This design was run with modified .lib files in place of the original ASAP7 PDK's. Gate delays, capacitances and power were changed (see the excerpt below), so these are not the results of the original ASAP7. The PDK's .lef, .gds and wire RC files are unchanged.

<file path="config.mk">
export PLATFORM = asap7
export DESIGN_NAME = id_ex_reg
export DESIGN_NICKNAME = d
export VERILOG_FILES = /design/src/rtl/id_ex_reg.sv
export SDC_FILE = /design/constraint.sdc
export NUM_CORES = 1
export LEC_CHECK = 0
export BUFFER_PORTS_ARGS = -buffer_cell BUFx2_ASAP7_75t_R
export CAP_MARGIN = 20
export CELL_PAD_IN_SITES_DETAIL_PLACEMENT = 1
export CELL_PAD_IN_SITES_GLOBAL_PLACEMENT = 1
export CORE_ASPECT_RATIO = 0.6
export CORE_UTILIZATION = 27
export CORNER = WC
export CTS_CLUSTER_DIAMETER = 5
export DETAILED_ROUTE_END_ITERATION = 8
export PLACE_DENSITY = 0.59
export SLEW_MARGIN = 5
export SYNTH_ARGS = -nofsm -noshare
export SYNTH_HDL_FRONTEND = slang
export SYNTH_SLANG_ARGS = --single-unit
export WC_NLDM_LIB_FILES = /design/modified/asap7sc7p5t_AO_RVT_SS_nldm_211120.lib /design/modified/asap7sc7p5t_INVBUF_RVT_SS_nldm_220122.lib /design/modified/asap7sc7p5t_OA_RVT_SS_nldm_211120.lib /design/modified/asap7sc7p5t_SIMPLE_RVT_SS_nldm_211120.lib /design/modified/asap7sc7p5t_SEQ_RVT_SS_nldm_220123.lib
</file>
<file path="constraint.sdc">
# times in ps, capacitances in fF
create_clock -name clk -period 1340 [get_ports clk]
set_input_delay 402 -clock clk [delete_from_list [all_inputs] [get_ports clk]]
set_output_delay 402 -clock clk [all_outputs]
set_load 10 [all_outputs]
</file>
<file path="src/rtl/id_ex_reg.sv">
// ---------------------------------------------------------------------------
// id_ex_reg
//
// ID/EX pipeline register that feeds the EX-stage ALU. It registers the
// decoded ID fields and forwards EX/MEM and MEM/WB results onto the
// registered operands. It picks the immediate for operand B, and it detects
// load-use hazards.
//
// Valid semantics: the ID stage presents one instruction per cycle, qualified
// by id_valid. There is no ready signal going back into ID. Instead, lu_stall
// tells upstream to hold PC and IF/ID, and this stage loads a bubble in the
// same cycle. EX holds a real instruction exactly when ex_valid is 1.
//
// Ports
//   clk, rst               clock (rising edge), synchronous active-high reset
//   id_*                   decoded instruction fields from ID
//   flush                  squash the ID instruction (branch/jump redirect)
//   exmem_*, memwb_*       forwarding / write-through sources
//   lu_stall               combinational load-use stall request
//   ex_*                   registered EX fields and forwarded ALU operands
// ---------------------------------------------------------------------------
module id_ex_reg #(
  parameter int W  = 32,
  parameter int RW = 5
) (
  input  logic          clk,
  input  logic          rst,
  input  logic          id_valid,
  input  logic [W-1:0]  id_pc,
  input  logic [W-1:0]  id_rs_data,
  input  logic [W-1:0]  id_rt_data,
  input  logic [W-1:0]  id_imm,
  input  logic [RW-1:0] id_rs,
  input  logic [RW-1:0] id_rt,
  input  logic [RW-1:0] id_wreg,
  input  logic [4:0]    id_shamt,
  input  logic [4:0]    id_aluop,
  input  logic          id_alusrc,
  input  logic          id_checkover,
  input  logic          id_regwrite,
  input  logic          id_memread,
  input  logic          id_memwrite,
  input  logic          id_memtoreg,
  input  logic          flush,
  input  logic          exmem_regwrite,
  input  logic [RW-1:0] exmem_wreg,
  input  logic [W-1:0]  exmem_result,
  input  logic          memwb_regwrite,
  input  logic [RW-1:0] memwb_wreg,
  input  logic [W-1:0]  memwb_data,
  output logic          lu_stall,
  output logic          ex_valid,
  output logic [W-1:0]  ex_pc,
  output logic [4:0]    ex_aluop,
  output logic [4:0]    ex_shamt,
  output logic          ex_checkover,
  output logic [W-1:0]  ex_dataa,
  output logic [W-1:0]  ex_datab,
  output logic [W-1:0]  ex_store_data,
  output logic [RW-1:0] ex_wreg,
  output logic          ex_regwrite,
  output logic          ex_memread,
  output logic          ex_memwrite,
  output logic          ex_memtoreg
);

  // Registered EX state
  logic          valid_q;
  logic [W-1:0]  pc_q;
  logic [4:0]    aluop_q;
  logic [4:0]    shamt_q;
  logic          checkover_q;
  logic          alusrc_q;
  logic [W-1:0]  rs_data_q;
  logic [W-1:0]  rt_data_q;
  logic [W-1:0]  imm_q;
  logic [RW-1:0] rs_q;
  logic [RW-1:0] rt_q;
  logic [RW-1:0] wreg_q;
  logic          regwrite_q;
  logic          memread_q;
  logic          memwrite_q;
  logic          memtoreg_q;

  logic [W-1:0]  rs_capture;
  logic [W-1:0]  rt_capture;
  logic [W-1:0]  fwd_rs;
  logic [W-1:0]  fwd_rt;
  logic          bubble;

  // A load in EX whose destination is read by the ID instruction cannot be
  // forwarded in time, so ID must wait one cycle. Reset masks the request so
  // that stale EX state cannot freeze the front end while reset is applied.
  assign lu_stall = !rst && id_valid && valid_q && memread_q &&
                    (wreg_q != '0) && ((wreg_q == id_rs) || (wreg_q == id_rt));

  assign bubble = rst || flush || lu_stall;

  // The register file is written in the same cycle it is read. Capture the
  // MEM/WB value directly so that the write is not lost between stages.
  assign rs_capture = (memwb_regwrite && (memwb_wreg == id_rs) && (id_rs != '0))
                      ? memwb_data : id_rs_data;
  assign rt_capture = (memwb_regwrite && (memwb_wreg == id_rt) && (id_rt != '0))
                      ? memwb_data : id_rt_data;

  always_ff @(posedge clk) begin
    if (bubble) begin
      valid_q     <= 1'b0;
      pc_q        <= '0;
      aluop_q     <= '0;
      shamt_q     <= '0;
      checkover_q <= 1'b0;
      alusrc_q    <= 1'b0;
      rs_data_q   <= '0;
      rt_data_q   <= '0;
      imm_q       <= '0;
      rs_q        <= '0;
      rt_q        <= '0;
      wreg_q      <= '0;
      regwrite_q  <= 1'b0;
      memread_q   <= 1'b0;
      memwrite_q  <= 1'b0;
      memtoreg_q  <= 1'b0;
    end else begin
      valid_q     <= id_valid;
      pc_q        <= id_pc;
      aluop_q     <= id_aluop;
      shamt_q     <= id_shamt;
      checkover_q <= id_checkover && id_valid;
      alusrc_q    <= id_alusrc;
      rs_data_q   <= rs_capture;
      rt_data_q   <= rt_capture;
      imm_q       <= id_imm;
      rs_q        <= id_rs;
      rt_q        <= id_rt;
      wreg_q      <= id_wreg;
      // A non-instruction in ID must never produce side effects downstream.
      regwrite_q  <= id_regwrite && id_valid;
      memread_q   <= id_memread && id_valid;
      memwrite_q  <= id_memwrite && id_valid;
      memtoreg_q  <= id_memtoreg && id_valid;
    end
  end

  // EX/MEM is the younger result, so it wins over MEM/WB. Register 0 is
  // hard-wired to zero and is never forwarded.
  always_comb begin
    fwd_rs = rs_data_q;
    if (rs_q == '0) begin
      fwd_rs = '0;
    end else if (exmem_regwrite && (exmem_wreg == rs_q)) begin
      fwd_rs = exmem_result;
    end else if (memwb_regwrite && (memwb_wreg == rs_q)) begin
      fwd_rs = memwb_data;
    end
  end

  always_comb begin
    fwd_rt = rt_data_q;
    if (rt_q == '0) begin
      fwd_rt = '0;
    end else if (exmem_regwrite && (exmem_wreg == rt_q)) begin
      fwd_rt = exmem_result;
    end else if (memwb_regwrite && (memwb_wreg == rt_q)) begin
      fwd_rt = memwb_data;
    end
  end

  assign ex_valid      = valid_q;
  assign ex_pc         = pc_q;
  assign ex_aluop      = aluop_q;
  assign ex_shamt      = shamt_q;
  assign ex_checkover  = checkover_q;
  assign ex_dataa      = fwd_rs;
  assign ex_datab      = alusrc_q ? imm_q : fwd_rt;
  assign ex_store_data = fwd_rt;
  assign ex_wreg       = wreg_q;
  assign ex_regwrite   = regwrite_q;
  assign ex_memread    = memread_q;
  assign ex_memwrite   = memwrite_q;
  assign ex_memtoreg   = memtoreg_q;

endmodule

</file>
<file path="asap7_excerpts/config.mk">
# Excerpt of asap7/config.mk
# The design's config.mk overrides what is set with ?=.
export DONT_USE_CELLS          = *x1p*_ASAP7* *xp*_ASAP7*
export DONT_USE_CELLS          += SDF* ICG*
export IO_PLACER_H             ?= M4
export IO_PLACER_V             ?= M5
export PLACE_DENSITY ?= 0.60
export MIN_ROUTING_LAYER       ?= M2
export MIN_CLK_ROUTING_LAYER   ?= M4
export MAX_ROUTING_LAYER       ?= M7
</file>
<file path="asap7_excerpts/tech.lef">
# Excerpt of asap7/lef/asap7_tech_1x_201209.lef
LAYER M2
  TYPE ROUTING ;
  DIRECTION HORIZONTAL ;
  WIDTH 0.018 ;
  PITCH 0.045 0.036 ;
END M2
LAYER M3
  TYPE ROUTING ;
  DIRECTION VERTICAL ;
  PITCH 0.036 ;
  WIDTH 0.018 ;
END M3
LAYER M4
  TYPE ROUTING ;
  DIRECTION HORIZONTAL ;
  PITCH 0.048 ;
  WIDTH 0.024 ;
END M4
LAYER M5
  TYPE ROUTING ;
  DIRECTION VERTICAL ;
  PITCH 0.048 ;
  WIDTH 0.024 ;
END M5
LAYER M6
  TYPE ROUTING ;
  DIRECTION HORIZONTAL ;
  PITCH 0.064 ;
  WIDTH 0.032 ;
END M6
LAYER M7
  TYPE ROUTING ;
  DIRECTION VERTICAL ;
  PITCH 0.064 ;
  WIDTH 0.032 ;
  TYPE ROUTING ;
  DIRECTION VERTICAL ;
END M7
# Excerpt of asap7/lef/asap7sc7p5t_28_R_1x_220121a.lef
SITE asap7sc7p5t
  CLASS CORE ;
  SIZE 0.054 BY 0.270 ;
END asap7sc7p5t
</file>
<file path="asap7_excerpts/setRC.tcl">
# Excerpt of asap7/setRC.tcl
# Resistance in kohm and capacitance in fF, per um of wire. Final timing uses extracted values instead.
set_layer_rc -layer M2 -resistance 4.62311E-02 -capacitance 1.84542E-01
set_layer_rc -layer M3 -resistance 3.63251E-02 -capacitance 1.53955E-01
set_layer_rc -layer M4 -resistance 2.03083E-02 -capacitance 1.89434E-01
set_layer_rc -layer M5 -resistance 1.93005E-02 -capacitance 1.71593E-01
set_layer_rc -layer M6 -resistance 1.18619E-02 -capacitance 1.76146E-01
set_layer_rc -layer M7 -resistance 1.25311E-02 -capacitance 1.47030E-01
set_wire_rc -signal -resistance 3.23151E-02 -capacitance 1.73323E-01
set_wire_rc -clock -resistance 5.13971E-02 -capacitance 1.44549E-01
</file>
<file path="asap7_excerpts/modified/cells.lib">
/* modified .lib (not the original values) */
/* An excerpt, not the whole library; the values are the modified ones that the flow read. Cells:
   for some kinds of gate, the type with the most instances after synthesis (run 1). Some cells of
   the worst setup path after synthesis (run 1) are included. Delay tables are given for some arcs
   of that path, cut to the rows and columns near its slews and loads. Of an arc's conditions, only
   those that set its delay on the path are kept. Further tables are examples, with their first few
   index points only. Units and nominal conditions, the same in each file, are given once.
   Everything else is left out. */
/* /design/modified/asap7sc7p5t_AO_RVT_SS_nldm_211120.lib (modified) */
library (asap7sc7p5t_AO_RVT_SS_nldm_211120) {
  delay_model : table_lookup;
  capacitive_load_unit (1,ff);
  leakage_power_unit : "1pW";
  time_unit : "1ps";
  voltage_unit : "1V";
  input_threshold_pct_fall : 50;
  input_threshold_pct_rise : 50;
  nom_voltage : 0.63;
  output_threshold_pct_fall : 50;
  output_threshold_pct_rise : 50;
  slew_lower_threshold_pct_fall : 10;
  slew_lower_threshold_pct_rise : 10;
  slew_upper_threshold_pct_fall : 90;
  slew_upper_threshold_pct_rise : 90;
  lu_table_template (delay_template_7x7_x1) {
    variable_1 : input_net_transition;
    variable_2 : total_output_net_capacitance;
  }
  power_lut_template (power_template_7x7_x1) {
    variable_1 : input_transition_time;
    variable_2 : total_output_net_capacitance;
  }
  cell (AO21x1_ASAP7_75t_R) {
    area : 0.08748;
    leakage_power () {
      value : 718.006;
    }
    pin (Y) {
      direction : output;
      function : "(A1 * A2) + (B)";
      internal_power () {
        related_pin : "B";
        when : "(!A1 * !A2)";
        rise_power (power_template_7x7_x1) {
          index_1 ("5, 10");
          index_2 ("0.72, 1.44");
          values ( \
            "0.0924755, 0.0955091", \
            "0.0897968, 0.0929478" \
          );
        }
      }
    }
    pin (A1) {
      direction : input;
      capacitance : 0.586537;
      rise_capacitance : 0.586537;
      fall_capacitance : 0.578048;
    }
    pin (A2) {
      direction : input;
      capacitance : 0.602207;
      rise_capacitance : 0.601936;
      fall_capacitance : 0.602207;
    }
    pin (B) {
      direction : input;
      capacitance : 0.603221;
      rise_capacitance : 0.598889;
      fall_capacitance : 0.603221;
    }
  }
  cell (AOI221x1_ASAP7_75t_R) {
    area : 0.20412;
    pin (Y) {
      direction : output;
      function : "(!A1 * !B1 * !C) + (!A1 * !B2 * !C) + (!A2 * !B1 * !C) + (!A2 * !B2 * !C)";
      timing () {
        related_pin : "C";
        timing_sense : negative_unate;
        timing_type : combinational;
        when : "(A1 * !A2 * B1 * !B2)";
        cell_rise (delay_template_7x7_x1) {
          index_1 ("20, 40");
          index_2 ("5.76, 11.52");
          values ( \
            "50.22, 88.8515", \
            "54.2919, 92.8261" \
          );
        }
      }
    }
    pin (A1) {
      direction : input;
      capacitance : 0.935807;
      rise_capacitance : 0.922065;
      fall_capacitance : 0.935807;
    }
    pin (A2) {
      direction : input;
      capacitance : 0.88433;
      rise_capacitance : 0.87988;
      fall_capacitance : 0.88433;
    }
    pin (B1) {
      direction : input;
      capacitance : 0.937233;
      rise_capacitance : 0.927763;
      fall_capacitance : 0.937233;
    }
    pin (B2) {
      direction : input;
      capacitance : 0.891746;
      rise_capacitance : 0.888425;
      fall_capacitance : 0.891746;
    }
    pin (C) {
      direction : input;
      capacitance : 0.930948;
      rise_capacitance : 0.930948;
      fall_capacitance : 0.929017;
    }
  }
}
/* /design/modified/asap7sc7p5t_INVBUF_RVT_SS_nldm_220122.lib (modified) */
library (asap7sc7p5t_INVBUF_RVT_SS_nldm_211120) {
  lu_table_template (delay_template_7x7_x1) {
    variable_1 : input_net_transition;
    variable_2 : total_output_net_capacitance;
  }
  cell (BUFx2_ASAP7_75t_R) {
    area : 0.0729;
    leakage_power () {
      value : 792.078;
    }
    pin (Y) {
      direction : output;
      function : "A";
      timing () {
        related_pin : "A";
        timing_sense : positive_unate;
        timing_type : combinational;
        cell_fall (delay_template_7x7_x1) {
          index_1 ("5, 10, 20");
          index_2 ("1.44, 2.88, 5.76");
          values ( \
            "17.9986, 21.0192, 26.154", \
            "19.0724, 22.0834, 27.2254", \
            "21.423, 24.4445, 29.5797" \
          );
        }
      }
    }
    pin (A) {
      direction : input;
      capacitance : 0.683775;
      rise_capacitance : 0.683775;
      fall_capacitance : 0.683606;
    }
  }
  cell (INVx1_ASAP7_75t_R) {
    area : 0.04374;
    leakage_power () {
      value : 396.008;
    }
    pin (Y) {
      direction : output;
      function : "!A";
      timing () {
        related_pin : "A";
        timing_sense : negative_unate;
        timing_type : combinational;
        cell_rise (delay_template_7x7_x1) {
          index_1 ("5, 10, 20");
          index_2 ("0.72, 1.44");
          values ( \
            "6.7565, 9.94384", \
            "7.95974, 11.1691", \
            "10.3428, 13.6196" \
          );
        }
      }
    }
    pin (A) {
      direction : input;
      capacitance : 0.775546;
      rise_capacitance : 0.775546;
      fall_capacitance : 0.77467;
    }
  }
}
/* /design/modified/asap7sc7p5t_OA_RVT_SS_nldm_211120.lib (modified) */
library (asap7sc7p5t_OA_RVT_SS_nldm_211120) {
  lu_table_template (delay_template_7x7_x1) {
    variable_1 : input_net_transition;
    variable_2 : total_output_net_capacitance;
  }
  cell (OA211x2_ASAP7_75t_R) {
    area : 0.11664;
    pin (Y) {
      direction : output;
      function : "(A1 * B * C) + (A2 * B * C)";
      timing () {
        related_pin : "C";
        timing_sense : positive_unate;
        timing_type : combinational;
        when : "(A1 * A2 * B)";
        cell_fall (delay_template_7x7_x1) {
          index_1 ("10, 20, 40");
          index_2 ("1.44, 2.88");
          values ( \
            "46.6491, 51.8001", \
            "49.4098, 54.5693", \
            "55.4965, 60.627" \
          );
        }
      }
    }
    pin (A1) {
      direction : input;
      capacitance : 0.466094;
      rise_capacitance : 0.463556;
      fall_capacitance : 0.466094;
    }
    pin (A2) {
      direction : input;
      capacitance : 0.495845;
      rise_capacitance : 0.495845;
      fall_capacitance : 0.495382;
    }
    pin (B) {
      direction : input;
      capacitance : 0.37589;
      rise_capacitance : 0.37589;
      fall_capacitance : 0.370733;
    }
    pin (C) {
      direction : input;
      capacitance : 0.386411;
      rise_capacitance : 0.386411;
      fall_capacitance : 0.379317;
    }
  }
  cell (OA21x2_ASAP7_75t_R) {
    area : 0.10206;
    leakage_power () {
      value : 2121.33;
    }
    pin (Y) {
      direction : output;
      function : "(A1 * B) + (A2 * B)";
    }
    pin (A1) {
      direction : input;
      capacitance : 0.528395;
      rise_capacitance : 0.523581;
      fall_capacitance : 0.528395;
    }
    pin (A2) {
      direction : input;
      capacitance : 0.559212;
      rise_capacitance : 0.559212;
      fall_capacitance : 0.558409;
    }
    pin (B) {
      direction : input;
      capacitance : 0.547556;
      rise_capacitance : 0.547556;
      fall_capacitance : 0.541313;
    }
  }
}
/* /design/modified/asap7sc7p5t_SIMPLE_RVT_SS_nldm_211120.lib (modified) */
library (asap7sc7p5t_SIMPLE_RVT_SS_nldm_211120) {
  lu_table_template (delay_template_7x7_x1) {
    variable_1 : input_net_transition;
    variable_2 : total_output_net_capacitance;
  }
  power_lut_template (power_template_7x7_x1) {
    variable_1 : input_transition_time;
    variable_2 : total_output_net_capacitance;
  }
  cell (AND2x4_ASAP7_75t_R) {
    area : 0.1458;
    leakage_power () {
      value : 2755.32;
    }
    pin (Y) {
      direction : output;
      function : "(A * B)";
      timing () {
        related_pin : "A";
        timing_sense : positive_unate;
        timing_type : combinational;
        cell_rise (delay_template_7x7_x1) {
          index_1 ("5, 10");
          index_2 ("2.88, 5.76, 11.52");
          values ( \
            "16.4351, 19.8137, 25.787", \
            "17.2844, 20.654, 26.6347" \
          );
        }
      }
      internal_power () {
        related_pin : "B";
        rise_power (power_template_7x7_x1) {
          index_1 ("5, 10");
          index_2 ("2.88, 5.76, 11.52");
          values ( \
            "0.283335, 0.295513, 0.306468", \
            "0.279197, 0.290985, 0.302108" \
          );
        }
      }
    }
    pin (A) {
      direction : input;
      capacitance : 1.27677;
      rise_capacitance : 1.27677;
      fall_capacitance : 1.25058;
    }
    pin (B) {
      direction : input;
      capacitance : 1.22593;
      rise_capacitance : 1.22521;
      fall_capacitance : 1.22593;
    }
  }
  cell (NAND2x1_ASAP7_75t_R) {
    area : 0.08748;
    leakage_power () {
      value : 642.537;
    }
    pin (Y) {
      direction : output;
      function : "(!A) + (!B)";
      timing () {
        related_pin : "A";
        timing_sense : negative_unate;
        timing_type : combinational;
        cell_rise (delay_template_7x7_x1) {
          index_1 ("5, 10");
          index_2 ("0.72, 1.44, 2.88");
          values ( \
            "9.35964, 12.3275, 18.138", \
            "10.3877, 13.381, 19.2157" \
          );
        }
      }
    }
    pin (A) {
      direction : input;
      capacitance : 1.00814;
      rise_capacitance : 1.00814;
      fall_capacitance : 0.972738;
    }
    pin (B) {
      direction : input;
      capacitance : 1.00764;
      rise_capacitance : 1.00754;
      fall_capacitance : 1.00764;
    }
  }
  cell (NOR2x1_ASAP7_75t_R) {
    area : 0.08748;
    leakage_power () {
      value : 1068.5;
    }
    pin (Y) {
      direction : output;
      function : "(!A * !B)";
      timing () {
        related_pin : "A";
        timing_sense : negative_unate;
        timing_type : combinational;
        cell_rise (delay_template_7x7_x1) {
          index_1 ("5, 10");
          index_2 ("0.72, 1.44");
          values ( \
            "12.1319, 16.1775", \
            "13.5518, 17.6274" \
          );
        }
      }
    }
    pin (A) {
      direction : input;
      capacitance : 1.25987;
      rise_capacitance : 1.22354;
      fall_capacitance : 1.25987;
    }
    pin (B) {
      direction : input;
      capacitance : 1.28058;
      rise_capacitance : 1.28058;
      fall_capacitance : 1.27827;
    }
  }
  cell (OR2x2_ASAP7_75t_R) {
    area : 0.08748;
    pin (Y) {
      direction : output;
      function : "(A) + (B)";
      timing () {
        related_pin : "A";
        timing_sense : positive_unate;
        timing_type : combinational;
        cell_fall (delay_template_7x7_x1) {
          index_1 ("10, 20, 40");
          index_2 ("1.44, 2.88, 5.76");
          values ( \
            "22.4857, 25.6816, 30.9404", \
            "24.0412, 27.236, 32.4896", \
            "27.0129, 30.1874, 35.4708" \
          );
        }
      }
    }
    pin (A) {
      direction : input;
      capacitance : 0.501416;
      rise_capacitance : 0.492522;
      fall_capacitance : 0.501416;
    }
    pin (B) {
      direction : input;
      capacitance : 0.51603;
      rise_capacitance : 0.51603;
      fall_capacitance : 0.514964;
    }
  }
  cell (OR4x1_ASAP7_75t_R) {
    area : 0.10206;
    leakage_power () {
      value : 857.348;
    }
    pin (Y) {
      direction : output;
      function : "(A) + (B) + (C) + (D)";
      timing () {
        related_pin : "A";
        timing_sense : positive_unate;
        timing_type : combinational;
        cell_fall (delay_template_7x7_x1) {
          index_1 ("5, 10, 20");
          index_2 ("1.44, 2.88");
          values ( \
            "34.4785, 40.6139", \
            "34.7588, 40.9187", \
            "35.791, 41.9558" \
          );
        }
      }
    }
    pin (A) {
      direction : input;
      capacitance : 0.587227;
      rise_capacitance : 0.587227;
      fall_capacitance : 0.58424;
    }
    pin (B) {
      direction : input;
      capacitance : 0.540473;
      rise_capacitance : 0.53369;
      fall_capacitance : 0.540473;
    }
    pin (C) {
      direction : input;
      capacitance : 0.536204;
      rise_capacitance : 0.527824;
      fall_capacitance : 0.536204;
    }
    pin (D) {
      direction : input;
      capacitance : 0.556443;
      rise_capacitance : 0.546208;
      fall_capacitance : 0.556443;
    }
  }
  cell (XNOR2x2_ASAP7_75t_R) {
    area : 0.16038;
    leakage_power () {
      value : 1574.38;
    }
    pin (Y) {
      direction : output;
      function : "(A * B) + (!A * !B)";
      timing () {
        related_pin : "B";
        timing_sense : negative_unate;
        timing_type : combinational;
        when : "!A";
        cell_fall (delay_template_7x7_x1) {
          index_1 ("5, 10");
          index_2 ("1.44, 2.88");
          values ( \
            "36.9416, 40.9788", \
            "38.1109, 42.1497" \
          );
        }
      }
    }
    pin (A) {
      direction : input;
      capacitance : 0.956322;
      rise_capacitance : 0.95546;
      fall_capacitance : 0.956322;
    }
    pin (B) {
      direction : input;
      capacitance : 0.910318;
      rise_capacitance : 0.910318;
      fall_capacitance : 0.820067;
    }
  }
}
/* /design/modified/asap7sc7p5t_SEQ_RVT_SS_nldm_220123.lib (modified) */
library (asap7sc7p5t_SEQ_RVT_SS_nldm_220123) {
  lu_table_template (delay_template_7x7) {
    variable_1 : input_net_transition;
    variable_2 : total_output_net_capacitance;
  }
  power_lut_template (passive_power_template_7x1) {
    variable_1 : input_transition_time;
  }
  cell (DFFHQNx1_ASAP7_75t_R) {
    area : 0.2916;
    leakage_power () {
      value : 1605.6;
    }
    pin (QN) {
      direction : output;
      function : "IQN";
      timing () {
        related_pin : "CLK";
        timing_sense : non_unate;
        timing_type : rising_edge;
        cell_rise (delay_template_7x7) {
          index_1 ("5, 10");
          index_2 ("0.72, 1.44");
          values ( \
            "53.048, 58.9317", \
            "54.4394, 60.3191" \
          );
        }
      }
    }
    pin (CLK) {
      direction : input;
      capacitance : 0.602961;
      rise_capacitance : 0.602865;
      fall_capacitance : 0.602961;
      internal_power () {
        when : "(!D * !QN)";
        fall_power (passive_power_template_7x1) {
          index_1 ("5, 10, 20");
          values ( \
            "0.302372, 0.300963, 0.298218" \
          );
        }
      }
    }
    pin (D) {
      direction : input;
      capacitance : 0.70838;
      rise_capacitance : 0.70838;
      fall_capacitance : 0.700187;
    }
    ff (IQN,IQNN) {
      clocked_on : "CLK";
      next_state : "!D";
    }
  }
}
</file>
(results with the modified .lib)
# The excerpt's cells in the synthesized netlist (run 1)
# cell_type count area_um2
set synth_cells_by_type {}
lappend synth_cells_by_type {DFFHQNx1 160 46.656}
lappend synth_cells_by_type {AO21x1 130 11.372}
lappend synth_cells_by_type {INVx1 120 5.249}
lappend synth_cells_by_type {AND2x4 100 14.580}
lappend synth_cells_by_type {BUFx2 76 5.540}
lappend synth_cells_by_type {OA21x2 66 6.736}
lappend synth_cells_by_type {OA211x2 32 3.732}
lappend synth_cells_by_type {AOI221x1 31 6.328}
lappend synth_cells_by_type {XNOR2x2 20 3.208}
lappend synth_cells_by_type {NAND2x1 9 0.787}
lappend synth_cells_by_type {NOR2x1 5 0.437}
lappend synth_cells_by_type {OR4x1 4 0.408}
lappend synth_cells_by_type {OR2x2 3 0.262}
lappend synth_cells_by_type {{other types (15)} 265 30.399}
lappend synth_cells_by_type {{all cells} 1021 135.696}

# Worst setup path after synthesis (run 1), arc by arc
# OpenSTA, ideal clock, no wires.
dict set report synth_launch {
  kind {input to output}
  port_arrival_ps 402.0
}
# cell_type pins edges input_slew_ps load_cap_fF cell_delay_ps
set synth_arcs {}
lappend synth_arcs {XNOR2x2 {B to Y} {rise to fall} 0.0 0.58 33.4}
lappend synth_arcs {OR4x1 {A to Y} {fall to fall} 10.6 1.76 36.2}
lappend synth_arcs {OR2x2 {A to Y} {fall to fall} 20.3 0.68 22.4}
lappend synth_arcs {BUFx2 {A to Y} {fall to fall} 8.5 4.71 25.0}
lappend synth_arcs {BUFx2 {A to Y} {fall to fall} 19.8 5.52 29.1}
lappend synth_arcs {OA211x2 {C to Y} {fall to fall} 22.3 1.85 51.6}
lappend synth_arcs {AOI221x1 {C to Y} {fall to rise} 21.8 10.00 79.0}
dict set report synth_path_end {
  t_arrival_ps 678.7
  t_required_ps 938.0
  setup_slack_ps 259.3
}

(results with the modified .lib)
==> results of run 1 <==
[cells in the final DEF (no fill, tap or decap), types with 32 or more instances in the layout]
cell and instances:
BUFx2_ASAP7_75t_R 403, DFFHQNx1_ASAP7_75t_R 158, AO21x1_ASAP7_75t_R 128, INVx1_ASAP7_75t_R 120, AND2x4_ASAP7_75t_R 100, AND3x1_ASAP7_75t_R 72, OA21x2_ASAP7_75t_R 66, OAI21x1_ASAP7_75t_R 64
AND2x2_ASAP7_75t_R 61, OAI22x1_ASAP7_75t_R 32, OA211x2_ASAP7_75t_R 32
[worst min-delay path by stage]
stage | to | slack (ps) | depth (start not counted)
2_1_floorplan | rs_data_q[17] | 210 | 5
3_3_place_gp | ex_aluop[0] | 207 | 4
3_5_place_dp | ex_shamt[3] | 204 | 4
4_1_cts | ex_shamt[3] | 198 | 4
5_1_grt | ex_pc[1] | 207 | 4
6_report | ex_pc[1] | 193 | 4
[sequential cells by signal, indices dropped and copies added, names as in the netlist, 5 cells and up]
register / count
ex_wreg: 5
rs_q: 5
ex_aluop: 5
imm_q: 32
rt_data_q: 32
rt_q: 5
ex_shamt: 5
ex_pc: 32
rs_data_q: 32
[power breakdown]
part	total, mW	switching [mW]	internal, mW
clock	0.158	0.0800	0.0777
sequential	0.0809	0.00260	0.0781
combinational	0.0831	0.0515	0.0306
total	0.322	0.134	0.186
[worst max-delay path: cells and delay by family]
family,cells,cell delay (ps)
buffers and inverters,3,117
and+or+nand+nor,2,106
AOI/OAI and AO/OA,3,130
[per-stage QoR]
step	std cells	cell area, um^2	hold WS (ps)
2_1_floorplan	1021	136	210
4_1_cts	1535	172	198
5_1_grt	1536	172	207
3_3_place_gp	1503	162	207
6_report	1536	172	193
3_5_place_dp	1503	162	204
[cell type report]
cell class,count,area [um^2]
clock buffer,19,6.18
sequential,160,46.7
clock inverter,13,3.81
tap,161,4.69
inverter,120,5.25
fill,2882,327
multi-input combinational,654,75.4
timing repair buffer,409,30.4
[per-layer routing]
| metal | up-vias | GRT usage, % | part of all wire, % |
|---|---|---|---|
| M7 | - | 0 | 0 |
| M3 | 693 | 17.2 | 42 |
| M1 | 4141 | - | - |
| M6 | 0 | 0 | 0 |
| M5 | 0 | 4.46 | 8.0 |
| M4 | 303 | 3.89 | 8.1 |
| M2 | 5976 | 22.7 | 42 |
[cells by family after synthesis]
group	after synthesis	synth area share [%]
AOI/OAI and AO/OA	359	30.2
and+or+nand+nor	264	21.7
buffers and inverters	207	10.1
DFF	160	34.4
xor gates and xnor gates	31	3.67
==> impl_metrics.prom, run 1 <==
# TYPE chip_impl_metric gauge
chip_impl_info{name="outcome",value="finished clean"} 1
chip_impl_metric{name="placementRows",unit=""} 64
chip_impl_metric{name="timing.max_cap.violations",unit=""} 0
chip_impl_info{name="root_buffer_cell",value="BUFx8_ASAP7_75t_R"} 1
chip_impl_info{name="synth_most_common_cell",value="DFFHQNx1_ASAP7_75t_R"} 1
chip_impl_metric{name="worstRegToRegCells",unit=""} 7
chip_impl_metric{name="max_freq",unit="MHz"} 842
chip_impl_metric{name="cts_post_setup_buffers_inserted",unit=""} 0
chip_impl_metric{name="routed-wl-m4",unit="um"} 394
chip_impl_metric{name="worst_skew_pair.late_latency",unit="ps"} 88
chip_impl_metric{name="global_route.overflow_total",unit=""} 0
chip_impl_metric{name="post_cts_resized",unit=""} 0
chip_impl_metric{name="syn_avg_cell_area",unit="um^2"} 0.133
chip_impl_metric{name="largest_fanout_on_the_critical_path",unit=""} 34
chip_impl_metric{name="warnings_from_yosys",unit=""} 1
chip_impl_metric{name="p_total",unit="mW"} 0.322
chip_impl_metric{name="routed_via_density",unit=""} 7.24
chip_impl_metric{name="final_hold_violation_count",unit=""} 0
chip_impl_metric{name="synth-seq-area-share",unit="%"} 34.4
chip_impl_info{name="hold_path_class",value="reg2reg"} 1
chip_impl_metric{name="syn2layout_area_growth",unit="%"} 27.0
chip_impl_metric{name="detailedPlace.worstSlack",unit="ps"} 169
chip_impl_info{name="crit_path_start_kind",value="primary input"} 1
chip_impl_metric{name="dr_total_vias",unit=""} 11100
chip_impl_metric{name="gp_congestion",unit=""} 0.554
chip_impl_metric{name="top_level_ports",unit=""} 389
chip_impl_metric{name="maxSlewViolCount",unit=""} 0
chip_impl_metric{name="hold_buf_cts",unit=""} 0
chip_impl_metric{name="final_setup_viols",unit=""} 0
chip_impl_metric{name="irDropWorstVdd",unit="mV"} 1.07
chip_impl_metric{name="place.port_buffers",unit=""} 388
chip_impl_metric{name="netlist_area",unit="um^2"} 136
chip_impl_metric{name="m3_wirelength",unit="um"} 2030
chip_impl_metric{name="post-route-period-util",unit="%"} 88.6
chip_impl_info{name="cts_tree",value="done"} 1
chip_impl_info{name="timing.critical_path.to_type",value="output port"} 1
chip_impl_info{name="post_synth_main_area_contributors",value="DFFHQNx1_ASAP7_75t_R 34%, AND2x4_ASAP7_75t_R 11%, AO21x1_ASAP7_75t_R 8.4%, OAI21x1_ASAP7_75t_R 5.5%, OA21x2_ASAP7_75t_R 5.0%"} 1
chip_impl_metric{name="die_area",unit="um^2"} 599
chip_impl_metric{name="wl_m2",unit="um"} 2070
chip_impl_info{name="synth_ff_type",value="DFFHQNx1_ASAP7_75t_R"} 1
chip_impl_metric{name="clock_sinks",unit=""} 160
chip_impl_info{name="synth_largest_area_cell",value="DFFHQNx1_ASAP7_75t_R"} 1
chip_impl_info{name="crit-reg2reg-capture",value="rt_data_q[10]"} 1
chip_impl_metric{name="synth.top_cell.area_share",unit="%"} 34.4
chip_impl_metric{name="fin_skew",unit="ps"} 13.2
chip_impl_info{name="cell_chain_of_the_critical_path",value="BUFx2 -> AO22x1 -> OR4x1 -> OR2x2 -> BUFx3 -> OA211x2 -> AOI221x1 -> BUFx2"} 1
chip_impl_info{name="crit_top_cell",value="BUFx2_ASAP7_75t_R"} 1
chip_impl_metric{name="final_antenna_net_count",unit=""} 0
chip_impl_metric{name="overall_die_height",unit="um"} 19.4
chip_impl_metric{name="die_width",unit="um"} 30.9
chip_impl_info{name="rsz0062_at_grt",value="false"} 1
chip_impl_metric{name="worst_slew_pin_slew",unit="ps"} 263
chip_impl_metric{name="drt_pass1_iterations",unit=""} 4
chip_impl_metric{name="worst_path_max_stage_delay",unit="ps"} 78
chip_impl_metric{name="drt_wl_total",unit="um"} 4880
chip_impl_metric{name="cp_data_arrival_time",unit="ps"} 786
chip_impl_info{name="crit-reg2reg-launch",value="ex_wreg[3]"} 1
chip_impl_metric{name="slew_limit_headroom",unit="%"} 18.0
chip_impl_metric{name="tritoncts.num_buffers",unit=""} 17
chip_impl_metric{name="ys_async_sr_fraction",unit="%"} 0
chip_impl_metric{name="power.static_leakage",unit="nW"} 1310
chip_impl_metric{name="post-route-drc-count",unit=""} 0
chip_impl_metric{name="timing.final.crit_period",unit="ps"} 1188
chip_impl_metric{name="dp.final_hpwl",unit="um"} 3540
chip_impl_metric{name="postSynthRegisterBits",unit=""} 160
chip_impl_metric{name="power_per_cell_area",unit="nW/um^2"} 1870
chip_impl_metric{name="post-route-util",unit="%"} 34.5
chip_impl_metric{name="final_layout_size_suffix_gt1_share",unit="%"} 53.7
chip_impl_metric{name="fin_ws",unit="ps"} 152
chip_impl_info{name="criticalPathCategory",value="in2out"} 1
chip_impl_metric{name="setup_total_negative_slack",unit="ps"} 0
chip_impl_metric{name="first_global_vias",unit=""} 11200
chip_impl_metric{name="clk_pin_slew_worst_paths",unit="ps"} 18
chip_impl_metric{name="timing.critical_path.required",unit="ps"} 938
chip_impl_info{name="hold_start",value="ex_valid"} 1
chip_impl_metric{name="core_footprint",unit="um^2"} 499
chip_impl_info{name="netlist_top_cells_count",value="160 x DFFHQNx1_ASAP7_75t_R, 130 x AO21x1_ASAP7_75t_R, 120 x INVx1_ASAP7_75t_R"} 1
chip_impl_metric{name="regToRegSetupSlack",unit="ps"} 835
chip_impl_metric{name="syn-instance-count",unit=""} 1021
chip_impl_metric{name="synthesis.nets",unit=""} 1260
chip_impl_metric{name="grt_start_max_net_pins",unit=""} 84
chip_impl_metric{name="effective_utilization_at_floorplan",unit="%"} 27.2
chip_impl_metric{name="cts.htree.levels",unit=""} 4
chip_impl_info{name="crit_slowest_cell",value="OA211x2_ASAP7_75t_R"} 1
chip_impl_metric{name="grt_first_pass_wirelength",unit="um"} 6920
chip_impl_metric{name="drt-wirelength-per-cell",unit="um"} 3.18
chip_impl_metric{name="num-nets-final",unit=""} 1601
chip_impl_metric{name="drt_first_iter_violations",unit=""} 186
chip_impl_info{name="critical_path_sink",value="ex_store_data[31]"} 1
chip_impl_metric{name="grt_usage",unit="%"} 9.79
chip_impl_metric{name="ctsLongestPathBuffers",unit=""} 2
chip_impl_metric{name="number_of_distinct_library_cells_after_synthesis",unit=""} 28
chip_impl_metric{name="num_antenna_cells",unit=""} 0
chip_impl_info{name="startpoint",value="exmem_wreg[4]"} 1
Note: power is estimated with default switching activity, not from simulation.
==> inputs of run 2 (changes only) <==
--- a/config.mk
+++ b/config.mk
@@ -5,6 +5,7 @@
 export SDC_FILE = /design/constraint.sdc
 export NUM_CORES = 1
 export LEC_CHECK = 0
+export ABC_AREA = 1
 export BUFFER_PORTS_ARGS = -buffer_cell BUFx2_ASAP7_75t_R
 export CAP_MARGIN = 20
 export CELL_PAD_IN_SITES_DETAIL_PLACEMENT = 1
@@ -14,7 +15,7 @@
 export CORNER = WC
 export CTS_CLUSTER_DIAMETER = 5
 export DETAILED_ROUTE_END_ITERATION = 8
-export PLACE_DENSITY = 0.59
+export PLACE_DENSITY = 0.6
 export SLEW_MARGIN = 5
 export SYNTH_ARGS = -nofsm -noshare
 export SYNTH_HDL_FRONTEND = slang
(results with the modified .lib)
==> run 2 against run 1 <==
Net effect: final area is 2.5% higher; count of clock-buffer cells in the layout grew 5; critical path depth increased by 1; maximum frequency is 6.6% higher; core utilization shrank 0.33 points; sequential cell count is the same; clock power decreased by 3%; worst setup slack better by 73 ps; synthesized cell count up 17%; clock skew down 3.3 ps; critical path type unchanged; sequential share of layout area fell by 0.66 points; non-clock buffer count down 1.
==> impl_metrics.prom, run 2 <==
# TYPE chip_impl_metric gauge
chip_impl_info{name="outcome",value="finished clean"} 1
chip_impl_metric{name="detailedPlace.worstSlack",unit="ps"} 231
chip_impl_metric{name="drt_wl_total",unit="um"} 4510
chip_impl_metric{name="holdPathStages",unit=""} 4
chip_impl_metric{name="ctsLongestPathBuffers",unit=""} 2
chip_impl_info{name="post_synth_main_area_contributors",value="DFFHQNx1_ASAP7_75t_R 33%, AND2x2_ASAP7_75t_R 13%, AOI21x1_ASAP7_75t_R 8.2%, OAI21x1_ASAP7_75t_R 8.0%, NAND2x1_ASAP7_75t_R 7.0%"} 1
chip_impl_metric{name="largest_fanout_on_the_critical_path",unit=""} 32
chip_impl_metric{name="grt_first_pass_wirelength",unit="um"} 6560
chip_impl_metric{name="global_route.overflow_total",unit=""} 0
chip_impl_info{name="criticalPathCategory",value="in2out"} 1
chip_impl_metric{name="hold_buf_cts",unit=""} 0
chip_impl_info{name="synth_largest_area_cell",value="DFFHQNx1_ASAP7_75t_R"} 1
chip_impl_metric{name="worstRegToRegCells",unit=""} 8
chip_impl_metric{name="area_of_the_multi_input_gates",unit="um^2"} 77.6
chip_impl_metric{name="top_level_ports",unit=""} 389
chip_impl_metric{name="synthesis.nets",unit=""} 1433
chip_impl_info{name="crit_path_start_kind",value="primary input"} 1
chip_impl_info{name="most_common_cell_after_layout_fill_and_taps_aside",value="BUFx2_ASAP7_75t_R"} 1
chip_impl_metric{name="routed_via_density",unit=""} 6.59
chip_impl_metric{name="core_footprint",unit="um^2"} 516
chip_impl_info{name="cell_type_group_with_the_largest_total_delay_on_the_critical_path",value="buffers and inverters"} 1
chip_impl_metric{name="grt_start_max_net_pins",unit=""} 86
chip_impl_metric{name="gp_congestion",unit=""} 0.560
chip_impl_metric{name="die_width",unit="um"} 31.5
chip_impl_metric{name="worst_skew_pair.late_latency",unit="ps"} 84
chip_impl_info{name="root_buffer_cell",value="BUFx8_ASAP7_75t_R"} 1
chip_impl_info{name="synth_most_common_cell",value="AND2x2_ASAP7_75t_R"} 1
chip_impl_metric{name="clock_sinks",unit=""} 160
chip_impl_metric{name="final_layout_size_suffix_gt1_share",unit="%"} 45.2
chip_impl_metric{name="num-nets-final",unit=""} 1781
chip_impl_metric{name="num_antenna_cells",unit=""} 0
chip_impl_metric{name="first_global_vias",unit=""} 11300
chip_impl_info{name="rsz0062_at_grt",value="false"} 1
chip_impl_metric{name="die_area",unit="um^2"} 620
chip_impl_metric{name="cp_data_arrival_time",unit="ps"} 712
chip_impl_metric{name="post-route-drc-count",unit=""} 0
chip_impl_info{name="netlist_top_cells_count",value="216 x AND2x2_ASAP7_75t_R, 197 x INVx1_ASAP7_75t_R, 160 x DFFHQNx1_ASAP7_75t_R"} 1
chip_impl_metric{name="fin_skew",unit="ps"} 9.86
chip_impl_metric{name="clk_pin_slew_worst_paths",unit="ps"} 19
chip_impl_metric{name="final-seq-area",unit="um^2"} 46.7
chip_impl_info{name="crit_slowest_cell",value="BUFx3_ASAP7_75t_R"} 1
chip_impl_info{name="hold_start",value="ex_valid"} 1
chip_impl_metric{name="syn_avg_cell_area",unit="um^2"} 0.118
chip_impl_metric{name="post-route-util",unit="%"} 34.2
chip_impl_metric{name="syn2layout_area_growth",unit="%"} 25.3
chip_impl_info{name="cell_chain_of_the_critical_path",value="BUFx2 -> XOR2x2 -> AND3x1 -> NAND2x1 -> BUFx3 -> OAI21x1 -> OAI21x1 -> AOI21x1 -> BUFx2"} 1
chip_impl_metric{name="timing.max_cap.violations",unit=""} 0
chip_impl_metric{name="synth.top_cell.area_share",unit="%"} 33.1
chip_impl_metric{name="drt-wirelength-per-cell",unit="um"} 2.62
chip_impl_metric{name="drt_first_iter_violations",unit=""} 134
chip_impl_metric{name="setup_total_negative_slack",unit="ps"} 0
chip_impl_metric{name="post_cts_resized",unit=""} 0
chip_impl_info{name="hold_path_class",value="reg2reg"} 1
chip_impl_metric{name="max_freq",unit="MHz"} 898
chip_impl_metric{name="drt_pass1_iterations",unit=""} 4
chip_impl_metric{name="syn-instance-count",unit=""} 1194
chip_impl_info{name="synth_ff_type",value="DFFHQNx1_ASAP7_75t_R"} 1
chip_impl_metric{name="warnings_from_yosys",unit=""} 1
chip_impl_metric{name="maxSlewViolCount",unit=""} 0
chip_impl_metric{name="worstSetupPathDepth",unit=""} 9
chip_impl_metric{name="cts.htree.levels",unit=""} 4
chip_impl_metric{name="placementRows",unit=""} 65
chip_impl_info{name="most-common-layout-cells",value="402 x BUFx2_ASAP7_75t_R, 216 x AND2x2_ASAP7_75t_R, 195 x INVx1_ASAP7_75t_R"} 1
chip_impl_metric{name="synth-seq-area-share",unit="%"} 33.1
chip_impl_metric{name="final_setup_viols",unit=""} 0
chip_impl_metric{name="postSynthRegisterBits",unit=""} 160
chip_impl_metric{name="worst_slew_pin_slew",unit="ps"} 259
chip_impl_metric{name="netlist_area",unit="um^2"} 141
chip_impl_metric{name="crit_buf_inv",unit=""} 3
chip_impl_metric{name="grt_usage",unit="%"} 8.77
chip_impl_metric{name="slew_limit_headroom",unit="%"} 19.0
chip_impl_metric{name="cts_post_setup_buffers_inserted",unit=""} 0
chip_impl_metric{name="tritoncts.num_buffers",unit=""} 17
chip_impl_metric{name="fin_ws",unit="ps"} 226
chip_impl_metric{name="p_total",unit="mW"} 0.323
chip_impl_metric{name="post-route-period-util",unit="%"} 83.1
chip_impl_metric{name="dr_total_vias",unit=""} 11300
chip_impl_metric{name="ys_async_sr_fraction",unit="%"} 0
chip_impl_metric{name="final_hold_violation_count",unit=""} 0
chip_impl_metric{name="worst_path_max_stage_delay",unit="ps"} 72
chip_impl_metric{name="dp.final_hpwl",unit="um"} 3460
chip_impl_metric{name="power_per_cell_area",unit="nW/um^2"} 1830
chip_impl_metric{name="final_antenna_net_count",unit=""} 0
chip_impl_metric{name="place.port_buffers",unit=""} 388
chip_impl_metric{name="fillerInstances",unit=""} 3156
chip_impl_info{name="cts_tree",value="done"} 1
chip_impl_metric{name="number_of_distinct_library_cells_after_synthesis",unit=""} 26
chip_impl_info{name="crit-reg2reg-launch",value="ex_wreg[2]"} 1
chip_impl_metric{name="irDropWorstVdd",unit="mV"} 1.19
chip_impl_metric{name="overall_die_height",unit="um"} 19.7
chip_impl_info{name="timing.critical_path.to_type",value="output port"} 1
chip_impl_metric{name="timing.final.crit_period",unit="ps"} 1114
chip_impl_metric{name="effective_utilization_at_floorplan",unit="%"} 27.3
chip_impl_info{name="startpoint",value="exmem_wreg[2]"} 1
chip_impl_metric{name="power.static_leakage",unit="nW"} 1250
chip_impl_metric{name="timing.critical_path.required",unit="ps"} 938
## run 2: cell count changes after synthesis, moves of 65 or more
| cell | before | now |
|---|---|---|
| INVx1_ASAP7_75t_R | 120 | 197 |
| AO21x1_ASAP7_75t_R | 130 | 64 |
| OA21x2_ASAP7_75t_R | 66 | 1 |
| AND2x4_ASAP7_75t_R | 100 | 10 |
| AOI21x1_ASAP7_75t_R | 0 | 99 |
| AND2x2_ASAP7_75t_R | 61 | 216 |
| NAND2x1_ASAP7_75t_R | 9 | 113 |
## run 2: layer usage
metal / vias to the layer above / wire [um] / share of wire [%] / track usage [%]
M1: 4409 / - / - / -
M2: 5994 / 1870 / 42 / 19.6
M3: 604 / 1850 / 41 / 15.3
M4: 316 / 372 / 8.3 / 3.84
M5: 2 / 408 / 9.1 / 4.62
M6: 0 / 0 / 0 / 0
M7: - / 0 / 0 / 0
## run 2: final timing paths
check	end	slack [ps]
setup / recovery	ex_datab[20]	226
setup reg to reg	imm_q[19]	929
hold reg to reg	ex_checkover	146
hold / removal	ex_checkover	146
## run 2: power breakdown
part | total [mW] | internal [mW] | switching, mW
clock network | 0.154 | 0.0852 | 0.0687
logic | 0.0879 | 0.0305 | 0.0564
registers | 0.0807 | 0.0784 | 0.00217
## run 2: area by class of cell
type	count	area share (%)
Multi-Input combinational cell	757	43.9
Sequential cell	160	26.4
Timing Repair Buffer	408	17.1
Inverter	198	4.93
Clock buffer	24	4.09
Tap cell	163	2.69
Clock inverter	8	0.834
## run 2: tightest hold or removal path, cell delays in order (launching register included)
cell,delay (ps)
DFFHQNx1_ASAP7_75t_R,58
OR4x1_ASAP7_75t_R,38
NOR2x1_ASAP7_75t_R,19
AOI21x1_ASAP7_75t_R,31
AND3x1_ASAP7_75t_R,19
## run 2: kinds of logic after synthesis
family,synth area share [%]
AO/OA/AOI/OAI,20.7
flip-flops,33.1
AND/OR/NAND/NOR,30.9
XOR/XNOR,3.41
buffers and inverters,11.9
## run 2: stage by stage
step                      instance area (um^2)  std cells  hold WS, ps
after floorplan                            141       1194          161
after CTS                                  176       1717          148
after detailed placement                   167       1685          153
final                                      177       1718          146
after global routing                       177       1718          153
after global placement                     167       1685          151
==> inputs of run 3 (changes only) <==
--- a/config.mk
+++ b/config.mk
@@ -15,7 +15,7 @@
 export CORNER = WC
 export CTS_CLUSTER_DIAMETER = 5
 export DETAILED_ROUTE_END_ITERATION = 8
-export PLACE_DENSITY = 0.6
+export PLACE_DENSITY = 0.62
 export SLEW_MARGIN = 5
 export SYNTH_ARGS = -nofsm -noshare
 export SYNTH_HDL_FRONTEND = slang
==> constraint.sdc (replaced) <==
# times in ps, capacitances in fF
create_clock -name clk -period 950 [get_ports clk]
set_input_delay 285 -clock clk [delete_from_list [all_inputs] [get_ports clk]]
set_output_delay 285 -clock clk [all_outputs]
set_load 10 [all_outputs]
(results with the modified .lib)
==> run 3 against run 2 <==
Net effect: critical path depth stayed put; critical path type unchanged; register-to-register slack got worse by 410 ps; sequential cell count unchanged; worst setup slack got worse by 120 ps; clock power is 45% higher; critical endpoint is now ex_datab[25]; largest cell class unchanged.
==> impl_metrics.prom, run 3 (same netlist as run 2, synthesis figures left out) <==
# TYPE chip_impl_metric gauge
chip_impl_metric{name="dp.final_hpwl",unit="um"} 3330
chip_impl_metric{name="maxSlewViolCount",unit=""} 0
chip_impl_metric{name="gp_congestion",unit=""} 0.550
chip_impl_info{name="hold_path_class",value="reg2reg"} 1
chip_impl_info{name="hold_start",value="ex_memread"} 1
chip_impl_metric{name="detailedPlace.worstSlack",unit="ps"} 103
chip_impl_metric{name="worstSetupPathDepth",unit=""} 9
chip_impl_metric{name="fin_skew",unit="ps"} 10.6
chip_impl_info{name="crit_slowest_cell",value="BUFx2_ASAP7_75t_R"} 1
chip_impl_metric{name="irDropWorstVdd",unit="mV"} 1.89
chip_impl_metric{name="final_layout_size_suffix_gt1_share",unit="%"} 45.2
chip_impl_info{name="cell_type_group_with_the_largest_total_delay_on_the_critical_path",value="buffers and inverters"} 1
chip_impl_metric{name="final-seq-area",unit="um^2"} 46.7
chip_impl_metric{name="placementRows",unit=""} 65
chip_impl_metric{name="post-route-drc-count",unit=""} 0
chip_impl_metric{name="fin_ws",unit="ps"} 101
chip_impl_metric{name="top_level_ports",unit=""} 389
chip_impl_metric{name="final_hold_violation_count",unit=""} 0
chip_impl_metric{name="crit_buf_inv",unit=""} 3
chip_impl_metric{name="drt_pass1_iterations",unit=""} 4
chip_impl_metric{name="post-route-period-util",unit="%"} 89.4
chip_impl_metric{name="area_of_the_multi_input_gates",unit="um^2"} 77.6
chip_impl_metric{name="die_area",unit="um^2"} 620
chip_impl_metric{name="num-nets-final",unit=""} 1782
chip_impl_metric{name="post-route-util",unit="%"} 34.3
chip_impl_metric{name="clk_pin_slew_worst_paths",unit="ps"} 15
chip_impl_info{name="crit_path_start_kind",value="primary input"} 1
chip_impl_metric{name="timing.final.crit_period",unit="ps"} 849
chip_impl_metric{name="tritoncts.num_buffers",unit=""} 17
chip_impl_metric{name="grt_start_max_net_pins",unit=""} 112
chip_impl_info{name="cell_chain_of_the_critical_path",value="BUFx2 -> XOR2x2 -> AND2x2 -> NAND3x1 -> BUFx2 -> OAI21x1 -> OAI21x1 -> AOI21x1 -> BUFx2"} 1
chip_impl_metric{name="effective_utilization_at_floorplan",unit="%"} 27.3
chip_impl_metric{name="syn2layout_area_growth",unit="%"} 25.8
chip_impl_info{name="crit-reg2reg-launch",value="ex_wreg[2]"} 1
chip_impl_metric{name="sw_ratio",unit="%"} 38.9
chip_impl_info{name="most-common-layout-cells",value="394 x BUFx2_ASAP7_75t_R, 216 x AND2x2_ASAP7_75t_R, 195 x INVx1_ASAP7_75t_R"} 1
chip_impl_metric{name="die_width",unit="um"} 31.5
chip_impl_metric{name="fillerInstances",unit=""} 3132
chip_impl_info{name="most_common_cell_after_layout_fill_and_taps_aside",value="BUFx2_ASAP7_75t_R"} 1
chip_impl_metric{name="num_antenna_cells",unit=""} 0
chip_impl_metric{name="clock_sinks",unit=""} 160
chip_impl_info{name="timing.critical_path.to_type",value="output port"} 1
chip_impl_metric{name="power.combinational.fraction",unit="%"} 26.8
chip_impl_metric{name="drt_first_iter_violations",unit=""} 128
chip_impl_metric{name="first_global_vias",unit=""} 11300
chip_impl_metric{name="routed_via_density",unit=""} 6.56
chip_impl_metric{name="worst_skew_pair.late_latency",unit="ps"} 86
chip_impl_metric{name="pwr-share-seq",unit="%"} 24.6
chip_impl_metric{name="power.static_leakage",unit="nW"} 1270
chip_impl_metric{name="cts.htree.levels",unit=""} 4
chip_impl_metric{name="grt_first_pass_wirelength",unit="um"} 6480
chip_impl_info{name="startpoint",value="memwb_wreg[1]"} 1
chip_impl_metric{name="core_footprint",unit="um^2"} 516
chip_impl_metric{name="power_switching",unit="mW"} 0.179
chip_impl_info{name="root_buffer_cell",value="BUFx8_ASAP7_75t_R"} 1
chip_impl_metric{name="holdPathStages",unit=""} 5
chip_impl_metric{name="worst_slew_pin_slew",unit="ps"} 244
chip_impl_info{name="cts_tree",value="done"} 1
chip_impl_metric{name="max_freq",unit="MHz"} 1180
chip_impl_info{name="outcome",value="finished clean"} 1
chip_impl_metric{name="setup_total_negative_slack",unit="ps"} 0
chip_impl_metric{name="global_route.overflow_total",unit=""} 0
chip_impl_info{name="criticalPathCategory",value="in2out"} 1
chip_impl_metric{name="final_setup_viols",unit=""} 0
chip_impl_metric{name="post_cts_resized",unit=""} 0
chip_impl_metric{name="place.port_buffers",unit=""} 388
chip_impl_metric{name="largest_fanout_on_the_critical_path",unit=""} 24
chip_impl_metric{name="worst_path_max_stage_delay",unit="ps"} 60
chip_impl_metric{name="final_worst_hold_slack",unit="ps"} 153
chip_impl_metric{name="cp_data_arrival_time",unit="ps"} 564
chip_impl_info{name="crit_top_cell",value="BUFx2_ASAP7_75t_R"} 1
chip_impl_metric{name="slew_limit_headroom",unit="%"} 23.6
chip_impl_metric{name="worstRegToRegCells",unit=""} 9
chip_impl_metric{name="hold_buf_cts",unit=""} 0
chip_impl_metric{name="cts_post_setup_buffers_inserted",unit=""} 0
chip_impl_metric{name="grt_usage",unit="%"} 8.65
chip_impl_metric{name="intPower",unit="mW"} 0.281
chip_impl_metric{name="final_antenna_net_count",unit=""} 0
chip_impl_metric{name="timing.critical_path.required",unit="ps"} 665
chip_impl_metric{name="pwr-share-clk",unit="%"} 48.5
chip_impl_metric{name="drt-wirelength-per-cell",unit="um"} 2.57
chip_impl_metric{name="dr_total_vias",unit=""} 11300
chip_impl_metric{name="power_per_cell_area",unit="nW/um^2"} 2600
chip_impl_info{name="rsz0062_at_grt",value="false"} 1
chip_impl_metric{name="timing.max_cap.violations",unit=""} 0
chip_impl_metric{name="overall_die_height",unit="um"} 19.7
chip_impl_metric{name="drt_wl_total",unit="um"} 4420
chip_impl_metric{name="ctsLongestPathBuffers",unit=""} 2
[run 3: cell count changes in the layout (fill, tap and decap cells not counted), sizes merged]
| cell | before | now |
|---|---|---|
| INV | 203 | 205 |
| BUF | 432 | 433 |
| CKINVDC | 3 | 1 |
[run 3: power groups by stage]
stage                     clock (mW)  sequential (mW)  combinational, mW
after floorplan                    0            0.115             0.0946
after global placement             0            0.116              0.124
after detailed placement           0            0.116              0.124
after CTS                      0.228            0.114              0.125
after global routing           0.233            0.114              0.129
final                          0.224            0.114              0.124
[run 3: final timing paths]
check                                     to  slack, ps
worst max-delay path            ex_datab[25]        101
worst min-delay path            rt_data_q[0]        153
worst max register to register  rt_data_q[6]        522
worst min register to register  rt_data_q[0]        153
[run 3: through the flow]
step                      area, um^2  total power [mW]  std cells
after floorplan                  141             0.210       1194
after global placement           168             0.240       1685
after detailed placement         168             0.240       1685
after CTS                        176             0.466       1717
after global routing             177             0.476       1719
final                            177             0.462       1719
[run 3: area by class of cell]
cell class,instances,share of cell area [%]
tap,163,2.68
timing repair buffer,409,17.5
clock inverter,8,0.584
clock buffer,24,4.28
inverter,198,4.91
sequential,160,26.3
multi-input combinational,757,43.7
[run 3: routing by layer]
| metal | part of all wire [%] | global-route usage (%) | wire [um] |
|---|---|---|---|
| M6 | 0 | 0 | 0 |
| M7 | 0 | 0 | 0 |
| M4 | 8.3 | 3.82 | 366 |
| M2 | 40 | 18.8 | 1780 |
| M3 | 43 | 15.8 | 1890 |
| M5 | 8.7 | 4.29 | 383 |
[run 3: worst register-to-register path, stage by stage, from the launching register on]
cell and delay, ps:
DFFHQNx1_ASAP7_75t_R 83, XOR2x2_ASAP7_75t_R 45, NAND2x1_ASAP7_75t_R 7, OR3x1_ASAP7_75t_R 31, NAND2x1_ASAP7_75t_R 16, AOI21x1_ASAP7_75t_R 15
BUFx5_ASAP7_75t_R 33, BUFx24_ASAP7_75t_R 31, BUFx24_ASAP7_75t_R 88, AND2x2_ASAP7_75t_R 70
